$ cat config.mk
export PLATFORM = asap7
export DESIGN_NAME = list_stream_harness_flat
export DESIGN_NICKNAME = d
export VERILOG_FILES = /design/src/rtl/list_stream_harness_if.sv /design/src/rtl/list_stream_harness.sv /design/src/flat_wrapper.sv
export SDC_FILE = /design/constraint.sdc
export NUM_CORES = 1
export LEC_CHECK = 0
export BUFFER_PORTS_ARGS = -buffer_cell BUFx2_ASAP7_75t_R
export CAP_MARGIN = 5
export CORE_ASPECT_RATIO = 1.25
export CORE_UTILIZATION = 30
export CORNER = TC
export DETAILED_ROUTE_END_ITERATION = 8
export PLACE_DENSITY_LB_ADDON = 0.1
export SLEW_MARGIN = 25
export SYNTH_ARGS = -nofsm -noshare
export SYNTH_HDL_FRONTEND = slang
export SYNTH_SLANG_ARGS = --single-unit
$ cat constraint.sdc
# times in ps, capacitances in fF
create_clock -name CLOCK_50 -period 1250 [get_ports CLOCK_50]
set_input_delay 62.5 -clock CLOCK_50 [delete_from_list [all_inputs] [get_ports CLOCK_50]]
set_output_delay 62.5 -clock CLOCK_50 [all_outputs]
set_load 0.5 [all_outputs]
$ cat src/rtl/list_stream_harness_if.sv
// Producer-side handshake bundle between the harness and a list-producing dataflow DUT.
interface list_stream_harness_if #(
  parameter int DATA_W = 8
) ();
  logic              dut_start;
  logic              dut_done;
  logic              list_req;
  logic              list_ack;
  logic [DATA_W-1:0] list_value;
  logic              list_value_valid;

  modport master (
    output dut_start, list_req,
    input  dut_done, list_ack, list_value, list_value_valid
  );

  modport slave (
    input  dut_start, list_req,
    output dut_done, list_ack, list_value, list_value_valid
  );
endinterface

$ cat src/rtl/list_stream_harness.sv
// Periodic run launcher for a list-producing DUT: paces req/ack pulls, accumulates
// count and checksum, flags timeout/overflow/protocol errors and reports on LED.
module list_stream_harness #(
  parameter int DATA_W    = 8,
  parameter int PERIOD_W  = 25,
  parameter int GAP       = 10,
  parameter int TIMEOUT   = 1024,
  parameter int MAX_ELEMS = 255
) (
  input  logic                 CLOCK_50,
  input  logic                 reset,
  input  logic [1:0]           KEY,
  list_stream_harness_if.master bus,
  output logic [7:0]           elem_count,
  output logic [DATA_W-1:0]    checksum,
  output logic [1:0]           status,
  output logic [7:0]           run_count,
  output logic [7:0]           LED
);
  typedef enum logic [2:0] {S_IDLE, S_REQ, S_GAP, S_DRAIN, S_REPORT} state_t;

  localparam int                WAIT_W    = $clog2(TIMEOUT + 1);
  localparam logic [WAIT_W-1:0] WAIT_LAST = WAIT_W'(TIMEOUT - 1);
  localparam logic [8:0]        GAP_L     = 9'(GAP);
  localparam logic [7:0]        MAX_L     = 8'(MAX_ELEMS);
  localparam logic [1:0]        ST_OK = 2'b00, ST_TIMEOUT = 2'b01,
                                ST_OVERFLOW = 2'b10, ST_PROTO = 2'b11;

  state_t              state_q;
  logic [PERIOD_W-1:0] timer_q;
  logic [WAIT_W-1:0]   wait_q;
  logic [7:0]          gap_q;
  logic [7:0]          cnt_q, cnt_d;
  logic [DATA_W-1:0]   sum_q, sum_d;
  logic                dut_start_q, list_req_q;
  logic [7:0]          elem_count_q, run_count_q;
  logic [DATA_W-1:0]   checksum_q;
  logic [1:0]          status_q;
  logic                fin;
  logic [1:0]          fin_status;

  assign cnt_d = cnt_q + 8'd1;
  assign sum_d = sum_q + bus.list_value;

  // Every run termination funnels through here so the summary latch is in one place.
  always_comb begin
    fin        = 1'b0;
    fin_status = ST_OK;
    unique case (state_q)
      S_REQ: begin
        if (bus.list_ack) begin
          if (bus.list_value_valid && !(cnt_q < MAX_L)) begin
            fin        = 1'b1;
            fin_status = ST_OVERFLOW;
          end
        end else if (wait_q == WAIT_LAST) begin
          fin        = 1'b1;
          fin_status = ST_TIMEOUT;
        end
      end
      S_GAP: begin
        if (bus.list_ack) begin
          fin        = 1'b1;
          fin_status = ST_PROTO;
        end
      end
      S_DRAIN: begin
        if (bus.list_ack) begin
          fin        = 1'b1;
          fin_status = ST_PROTO;
        end else if (bus.dut_done) begin
          fin        = 1'b1;
          fin_status = ST_OK;
        end else if (wait_q == WAIT_LAST) begin
          fin        = 1'b1;
          fin_status = ST_TIMEOUT;
        end
      end
      default: ;
    endcase
  end

  always_ff @(posedge CLOCK_50 or posedge reset) begin
    if (reset) begin
      state_q      <= S_IDLE;
      timer_q      <= '0;
      wait_q       <= '0;
      gap_q        <= '0;
      cnt_q        <= '0;
      sum_q        <= '0;
      dut_start_q  <= 1'b0;
      list_req_q   <= 1'b0;
      elem_count_q <= '0;
      checksum_q   <= '0;
      status_q     <= '0;
      run_count_q  <= '0;
    end else begin
      timer_q <= timer_q + PERIOD_W'(1);
      if (fin) begin
        state_q      <= S_REPORT;
        dut_start_q  <= 1'b0;
        list_req_q   <= 1'b0;
        elem_count_q <= cnt_q;
        checksum_q   <= sum_q;
        status_q     <= fin_status;
        run_count_q  <= run_count_q + 8'd1;
      end else begin
        unique case (state_q)
          S_IDLE: begin
            if (timer_q == '0 && KEY[0]) begin
              state_q     <= S_REQ;
              dut_start_q <= 1'b1;
              list_req_q  <= 1'b1;
              cnt_q       <= '0;
              sum_q       <= '0;
              wait_q      <= '0;
            end
          end
          S_REQ: begin
            if (bus.list_ack) begin
              list_req_q <= 1'b0;
              wait_q     <= '0;
              if (bus.list_value_valid) begin
                cnt_q   <= cnt_d;
                sum_q   <= sum_d;
                gap_q   <= '0;
                state_q <= S_GAP;
              end else begin
                state_q <= S_DRAIN;
              end
            end else begin
              wait_q <= wait_q + WAIT_W'(1);
            end
          end
          S_GAP: begin
            // GAP=0 still spends this one cycle here, giving the minimum one-cycle low req.
            if (({1'b0, gap_q} + 9'd1) >= GAP_L) begin
              list_req_q <= 1'b1;
              wait_q     <= '0;
              state_q    <= S_REQ;
            end else begin
              gap_q <= gap_q + 8'd1;
            end
          end
          S_DRAIN:  wait_q  <= wait_q + WAIT_W'(1);
          S_REPORT: state_q <= S_IDLE;
          default:  state_q <= S_IDLE;
        endcase
      end
    end
  end

  assign bus.dut_start = dut_start_q;
  assign bus.list_req  = list_req_q;
  assign elem_count    = elem_count_q;
  assign checksum      = checksum_q;
  assign status        = status_q;
  assign run_count     = run_count_q;
  assign LED           = KEY[1] ? elem_count_q : {status_q, run_count_q[5:0]};
endmodule

$ cat src/flat_wrapper.sv
// flat-port wrapper written by rule: the top's interface ports become plain ports
module list_stream_harness_flat 
#(
  parameter int DATA_W    = 8,
  parameter int PERIOD_W  = 25,
  parameter int GAP       = 10,
  parameter int TIMEOUT   = 1024,
  parameter int MAX_ELEMS = 255
)
  (CLOCK_50, reset, KEY, elem_count, checksum, status, run_count, LED, bus_dut_start, bus_list_req, bus_dut_done, bus_list_ack, bus_list_value, bus_list_value_valid);
  list_stream_harness_if #(.DATA_W(DATA_W)) bus_i ();
  input  logic CLOCK_50;
  input  logic reset;
  input  logic [1:0] KEY;
  output logic [7:0] elem_count;
  output logic [DATA_W-1:0] checksum;
  output logic [1:0] status;
  output logic [7:0] run_count;
  output logic [7:0] LED;
  output wire logic [$bits(bus_i.dut_start)-1:0] bus_dut_start;
  output wire logic [$bits(bus_i.list_req)-1:0] bus_list_req;
  input wire logic [$bits(bus_i.dut_done)-1:0] bus_dut_done;
  input wire logic [$bits(bus_i.list_ack)-1:0] bus_list_ack;
  input wire logic [$bits(bus_i.list_value)-1:0] bus_list_value;
  input wire logic [$bits(bus_i.list_value_valid)-1:0] bus_list_value_valid;
  assign bus_dut_start = bus_i.dut_start;
  assign bus_list_req = bus_i.list_req;
  assign bus_i.dut_done = bus_dut_done;
  assign bus_i.list_ack = bus_list_ack;
  assign bus_i.list_value = bus_list_value;
  assign bus_i.list_value_valid = bus_list_value_valid;
  list_stream_harness #(.DATA_W(DATA_W), .PERIOD_W(PERIOD_W), .GAP(GAP), .TIMEOUT(TIMEOUT), .MAX_ELEMS(MAX_ELEMS)) u_core (.CLOCK_50(CLOCK_50), .reset(reset), .KEY(KEY), .bus(bus_i), .elem_count(elem_count), .checksum(checksum), .status(status), .run_count(run_count), .LED(LED));
endmodule
==> impl_metrics.json, run 1 <==
{
  "ys_seq_elements": 91,
  "synth_area_per_cell_sq_um": 0.147,
  "drtIter0Drc": 145,
  "ys_seq_area_share_pct": 47.1,
  "intPower_mw": 0.0810,
  "ios": 51,
  "cp-start-kind": "register",
  "worstPathRequired_ps": 1301,
  "gp_congestion": 0.514,
  "min_period_ps": 536,
  "slew_viol_final": 0,
  "p_leak_nw": 69.3,
  "finalHoldViolCount": 0,
  "arrival_ps": 587,
  "p_switching_mw": 0.0394,
  "cts_setup_buffers": 0,
  "hp-class": "input port to asynchronous set/reset pin",
  "grtUsageTotal_pct": 5.88,
  "wl_m4_um": 77,
  "synth.cell_area_sq_um": 73.2,
  "slew-limit-headroom_pct": 45.3,
  "synth.area.top_cells": "DFFASRHQNx1 47%, OA21x2 7.2%, XOR2x2 4.8%, OR3x1 4.7%, NAND2x1 3.9%",
  "cts_made_buffers": 9,
  "clk_pin_slew_ps": 31,
  "core_sq_um": 241,
  "setup_violations": 0,
  "dr_total_vias": 4866,
  "htree_levels": 3,
  "antenna_left": 0,
  "synth_top_area_share_pct": 47.1,
  "path_common_cell": "INVx1",
  "io_buffers": 50,
  "ctsRootBufferMaster": "BUFx4",
  "max_freq_mhz": 1870,
  "crit_path_max_fanout": 20,
  "slowest_stage": "DFFASRHQNx1",
  "via_per_inst": 6.40,
  "clock_latency_ps": 69,
  "hpwl_mm": 1.06,
  "diodes": 0,
  "cts_tree": "done",
  "place_area_sq_um": 83.0,
  "area_growth_pct": 15.7,
  "layout.nets": 644,
  "drv_cap": 0,
  "worst_pin_slew_ps": 175,
  "irDropWorstVdd_mv": 0.506,
  "start_util_pct": 30.4,
  "post-route-period-util_pct": 42.9,
  "drc": 0,
  "wl_per_cell_um": 1.95,
  "p_sw_share_pct": 32.7,
  "fin_tns_setup_ps": 0,
  "die-area_sq_um": 311,
  "die_w_um": 16.0,
  "cp-end-kind": "register",
  "overflow": 0,
  "die_h_um": 19.5,
  "critPathKind": "register to register",
  "drtPass1Iterations": 4,
  "clock_skew_ps": 5.57,
  "post_cts_resized": 0,
  "first_global_vias": 4610,
  "combPwrFrac_pct": 7.5,
  "synthCells": 498,
  "rows": 64,
  "synth-async-reset-ratio_pct": 100,
  "m2_length_um": 602,
  "synth_largest_area_cell": "DFFASRHQNx1",
  "postLayoutCellArea_sq_um": 84.7,
  "path_cells": "INVx1 -> AND5x1 -> AOI221x1 -> AND2x2 -> INVx1 -> OR4x1 -> OAI21x1 -> OA21x2",
  "max_stage_delay_ps": 108,
  "ys_warn_count": 1,
  "synthFlopType": "DFFASRHQNx1",
  "layout-drive-gt1-share_pct": 30.5,
  "grt_start_max_net_pins": 52,
  "synth.distinct_cells": 31,
  "wl_m3_um": 771,
  "status": "finished clean",
  "cts_buffer_depth": 2,
  "ctsHoldBuffers": 0,
  "seq_power_share_pct": 49.1,
  "cts.sinks": 91,
  "rsz0062_at_grt": "false",
  "totalWireLength_mm": 1.48,
  "p_clk_share_pct": 43.4,
  "grt_first_pass_wirelength_mm": 2.34,
  "final_cell_mix": "91 x DFFASRHQNx1, 91 x TIEHIx1, 61 x INVx1",
  "power_density_nw_per_um2": 1420
}
==> worst paths after layout <==
| check | endpoint | start | depth (start not counted) | slack [ps] |
|---|---|---|---|---|
| min | u_core.timer_q[7] | reset | 2 | 10 |
| max | u_core.wait_q[7] | u_core.state_q[0] | 8 | 714 |
| max in group asynchronous | u_core.run_count[0] | reset | 3 | 1098 |
| min in group CLOCK_50 | u_core.sum_q[0] | bus_list_value[0] | 3 | 19 |
| min reg2reg | u_core.gap_q[4] | u_core.gap_q[4] | 1 | 58 |
| max reg2reg | u_core.wait_q[7] | u_core.state_q[0] | 8 | 714 |
==> sequential cells by signal (all words and copies together) (netlist names) <==
register / count
u_core.wait_q: 11
u_core.sum_q: 8
u_core.bus.list_req: 1
u_core.checksum: 8
u_core.run_count: 8
u_core.timer_q: 25
u_core.elem_count: 8
u_core.status: 2
u_core.state_q: 3
u_core.bus.dut_start: 1
u_core.gap_q: 8
u_core.cnt_q: 8
==> critical path, delay by kind of cell, from the launching register on <==
family | cells | cell delay (ps)
simple gates | 3 | 197
buf+inv | 2 | 132
flops | 1 | 108
compound gates | 3 | 74
==> through the flow <==
stage	setup slack (ps)	total power, mW	instances	hold WS (ps)	utilization, %
CTS	710	0.122	760	15.6	35.2
finish	714	0.120	760	10.4	35.2
floorplan	794	0.0682	588	56.2	-
global placement	714	0.0702	744	58.8	34.5
detailed placement	712	0.0702	744	59.0	34.5
global route	688	0.125	760	12.6	35.2
==> layout make-up <==
class / instances / area [sq um]
Sequential cell: 91 / 34.5
Tie cell: 91 / 3.98
Multi-Input combinational cell: 321 / 34.3
Clock buffer: 10 / 1.12
Timing Repair Buffer: 51 / 3.73
Tap cell: 128 / 3.73
Clock inverter: 6 / 0.583
Fill cell: 1200 / 156
Inverter: 62 / 2.74
==> cell usage after synthesis, types with 3 or more instances <==
cell type,instances
OR4x1,6
OR3x1,39
BUFx2,23
OR5x1,12
OA21x2,52
DFFASRHQNx1,91
XNOR2x2,11
OAI22x1,6
AND3x1,11
XOR2x2,22
OAI21x1,18
AOI21x1,5
AO221x1,3
INVx1,62
AO21x1,22
AND4x1,11
OA211x2,6
NAND2x1,33
OR2x2,17
NOR2x1,16
AND5x1,4
AND2x2,14
==> per-layer routing <==
layer | global-route usage (%) | share of wire, %
M2 | 13.0 | 41
M6 | 0 | 0
M5 | 1.59 | 2.2
M3 | 12.3 | 52
M4 | 1.59 | 5.2
M7 | 0 | 0
==> power groups by stage <==
stage          registers, mW  clock network, mW  logic [mW]
6_report              0.0592             0.0523     0.00898
5_1_grt               0.0591             0.0559     0.00969
4_1_cts               0.0591             0.0540     0.00901
3_5_place_dp          0.0613                  0     0.00899
3_3_place_gp          0.0613                  0     0.00896
2_1_floorplan         0.0615                  0     0.00672
==> cells by family after synthesis <==
kind of cell | Yosys count | share of synthesized area, %
AOI/OAI and AO/OA | 119 | 17.8
DFF | 91 | 47.1
adders and majority gates | 4 | 0.916
and+or+nand+nor | 165 | 20.9
xor gates and xnor gates | 33 | 7.23
buffers and inverters | 85 | 5.99
other | 1 | 0.0597
Power figures use the tool's default switching activity.
==> inputs of run 2 (changes only) <==
==> constraint.sdc (replaced) <==
# times in ps, capacitances in fF
create_clock -name CLOCK_50 -period 490 [get_ports CLOCK_50]
set_input_delay 24.5 -clock CLOCK_50 [delete_from_list [all_inputs] [get_ports CLOCK_50]]
set_output_delay 24.5 -clock CLOCK_50 [all_outputs]
set_load 0.5 [all_outputs]
==> run 2 against run 1 <==
Die area stayed put; sequential cell count is the same; setup slack worse by 680 ps; power increased to 2.6 times the previous value; clock power grew to 2.5 times the previous value; critical path depth shrank 1; critical endpoint is now u_core.timer_q[24]; cell count increased by 2.4%.
==> impl_metrics.json, run 2 (synthesis results as in run 1) <==
{
  "status": "finished clean",
  "p_sw_share_pct": 30.8,
  "top_regs": "u_core.timer_q (25), u_core.wait_q (11)",
  "wl_m3_um": 744,
  "crit_path_max_fanout": 5,
  "cts_tree": "done",
  "min_period_ps": 460,
  "seq_power_share_pct": 48.9,
  "m2_length_um": 579,
  "grt_start_max_net_pins": 68,
  "dr_total_vias": 4939,
  "overflow": 0,
  "cp-start-kind": "register",
  "grt_first_pass_wirelength_mm": 2.30,
  "ctsHoldBuffers": 5,
  "layout-drive-gt1-share_pct": 32.5,
  "io_buffers": 50,
  "hp-class": "input port to register",
  "rows": 64,
  "max_freq_mhz": 2170,
  "largest_register": "u_core.timer_q",
  "area_growth_pct": 18.3,
  "slew-limit-headroom_pct": 60.8,
  "intPower_mw": 0.214,
  "slew_viol_final": 0,
  "drtIter0Drc": 106,
  "drc": 0,
  "regArea_sq_um": 34.5,
  "drv_cap": 0,
  "layout.nets": 662,
  "largest_reg_flops": 25,
  "start_util_pct": 30.4,
  "arrival_ps": 515,
  "clock_skew_ps": 5.68,
  "slowest_stage": "DFFASRHQNx1",
  "cts_setup_buffers": 0,
  "irDropWorstVdd_mv": 1.09,
  "worst_pin_slew_ps": 125,
  "cts.sinks": 91,
  "hpwl_mm": 1.07,
  "die-area_sq_um": 311,
  "die_w_um": 16.0,
  "gp_congestion": 0.528,
  "ctsRootBufferMaster": "BUFx4",
  "cts_buffer_depth": 2,
  "drtPass1Iterations": 4,
  "worstPathRequired_ps": 545,
  "setup_violations": 0,
  "clk_pin_slew_ps": 30,
  "critPathKind": "register to register",
  "rsz0062_at_grt": "false",
  "via_per_inst": 6.35,
  "first_global_vias": 4668,
  "path_common_cell": "OR5x1",
  "combPwrFrac_pct": 8.3,
  "post_cts_resized": 0,
  "totalWireLength_mm": 1.45,
  "fillers": 1187,
  "finalHoldViolCount": 0,
  "wl_per_cell_um": 1.87,
  "power_density_nw_per_um2": 3570,
  "wl_m4_um": 74,
  "critPathTopFamily": "simple AND/OR/NAND/NOR gates",
  "crit_buf_inv": 0,
  "p_clk_share_pct": 42.9,
  "p_leak_nw": 72.6,
  "cts_made_buffers": 9,
  "path_cells": "OR5x1 -> OR5x1 -> OR5x1 -> OR3x1 -> OR5x1 -> OR5x1 -> XOR2x2",
  "cp-end-kind": "register",
  "multiInputGateArea_sq_um": 34.3,
  "p_switching_mw": 0.0952,
  "die_h_um": 19.5,
  "diodes": 0,
  "htree_levels": 3,
  "placed_cells": 752,
  "core_sq_um": 241,
  "post-route-period-util_pct": 93.9,
  "final_cell_mix": "91 x DFFASRHQNx1, 91 x TIEHIx1, 61 x INVx1",
  "fin_cells": 778,
  "max_stage_delay_ps": 77,
  "fin_tns_setup_ps": 0,
  "ios": 51,
  "grtUsageTotal_pct": 5.73,
  "antenna_left": 0,
  "clock_latency_ps": 68
}
==> run 2: cell types whose count changed in the layout (fill, tap and decap cells not counted), sizes merged <==
cell / previous run / this run
BUF: 61 / 80
INV: 68 / 67
==> run 2: path summary, 6_finish.rpt <==
path	startpoint	end	slack, ps	cells past startpoint
min	bus_list_value[0]	u_core.sum_q[0]	4	4
max reg2reg	u_core.timer_q[2]	u_core.timer_q[24]	30	7
max	u_core.timer_q[2]	u_core.timer_q[24]	30	7
max in group asynchronous	reset	u_core.sum_q[6]	403	6
min reg2reg	u_core.gap_q[7]	u_core.gap_q[7]	58	1
min in group asynchronous	reset	u_core.timer_q[2]	10	5
==> run 2: final cells by class <==
| cell class | instances | area share, % |
|---|---|---|
| Multi-Input combinational cell | 321 | 39.6 |
| Timing Repair Buffer | 69 | 6.53 |
| Tap cell | 128 | 4.31 |
| Clock inverter | 5 | 0.488 |
| Clock buffer | 11 | 1.50 |
| Inverter | 62 | 3.16 |
| Tie cell | 91 | 4.60 |
| Sequential cell | 91 | 39.8 |
==> run 2: tightest hold or removal path: cells and delay by family <==
family	cells	cell delay [ps]
compound gates	2	31
buf+inv	2	34
==> run 2: per-layer routing <==
metal,vias to the layer above,global-route usage [%],part of all wire (%)
M1,1893,-,-
M3,168,11.8,51
M7,-,0,0
M6,0,0,0
M4,48,1.52,5.1
M2,2830,12.4,40
M5,0,2.13,3.6
==> run 2: stage by stage <==
stage                     hold WS, ps  cell area, sq um  power (mW)  utilization (%)  setup slack (ps)
final                            4.16              86.6       0.309             36.0              30.0
after global routing            0.233              86.6       0.321             36.0              17.4
after CTS                       0.636              85.7       0.311             35.6              28.8
after detailed placement         57.9              83.7       0.179             34.8              33.2
after global placement           57.4              83.7       0.179             34.8              37.4
after floorplan                  30.9              77.1       0.174                -              33.9
==> run 2: power groups by stage <==
| stage | sequential [mW] | combinational (mW) | clock (mW) |
|---|---|---|---|
| after floorplan | 0.157 | 0.0171 | 0 |
| after global placement | 0.156 | 0.0227 | 0 |
| after detailed placement | 0.156 | 0.0228 | 0 |
| after CTS | 0.151 | 0.0236 | 0.137 |
| after global routing | 0.151 | 0.0273 | 0.143 |
| final | 0.151 | 0.0255 | 0.132 |
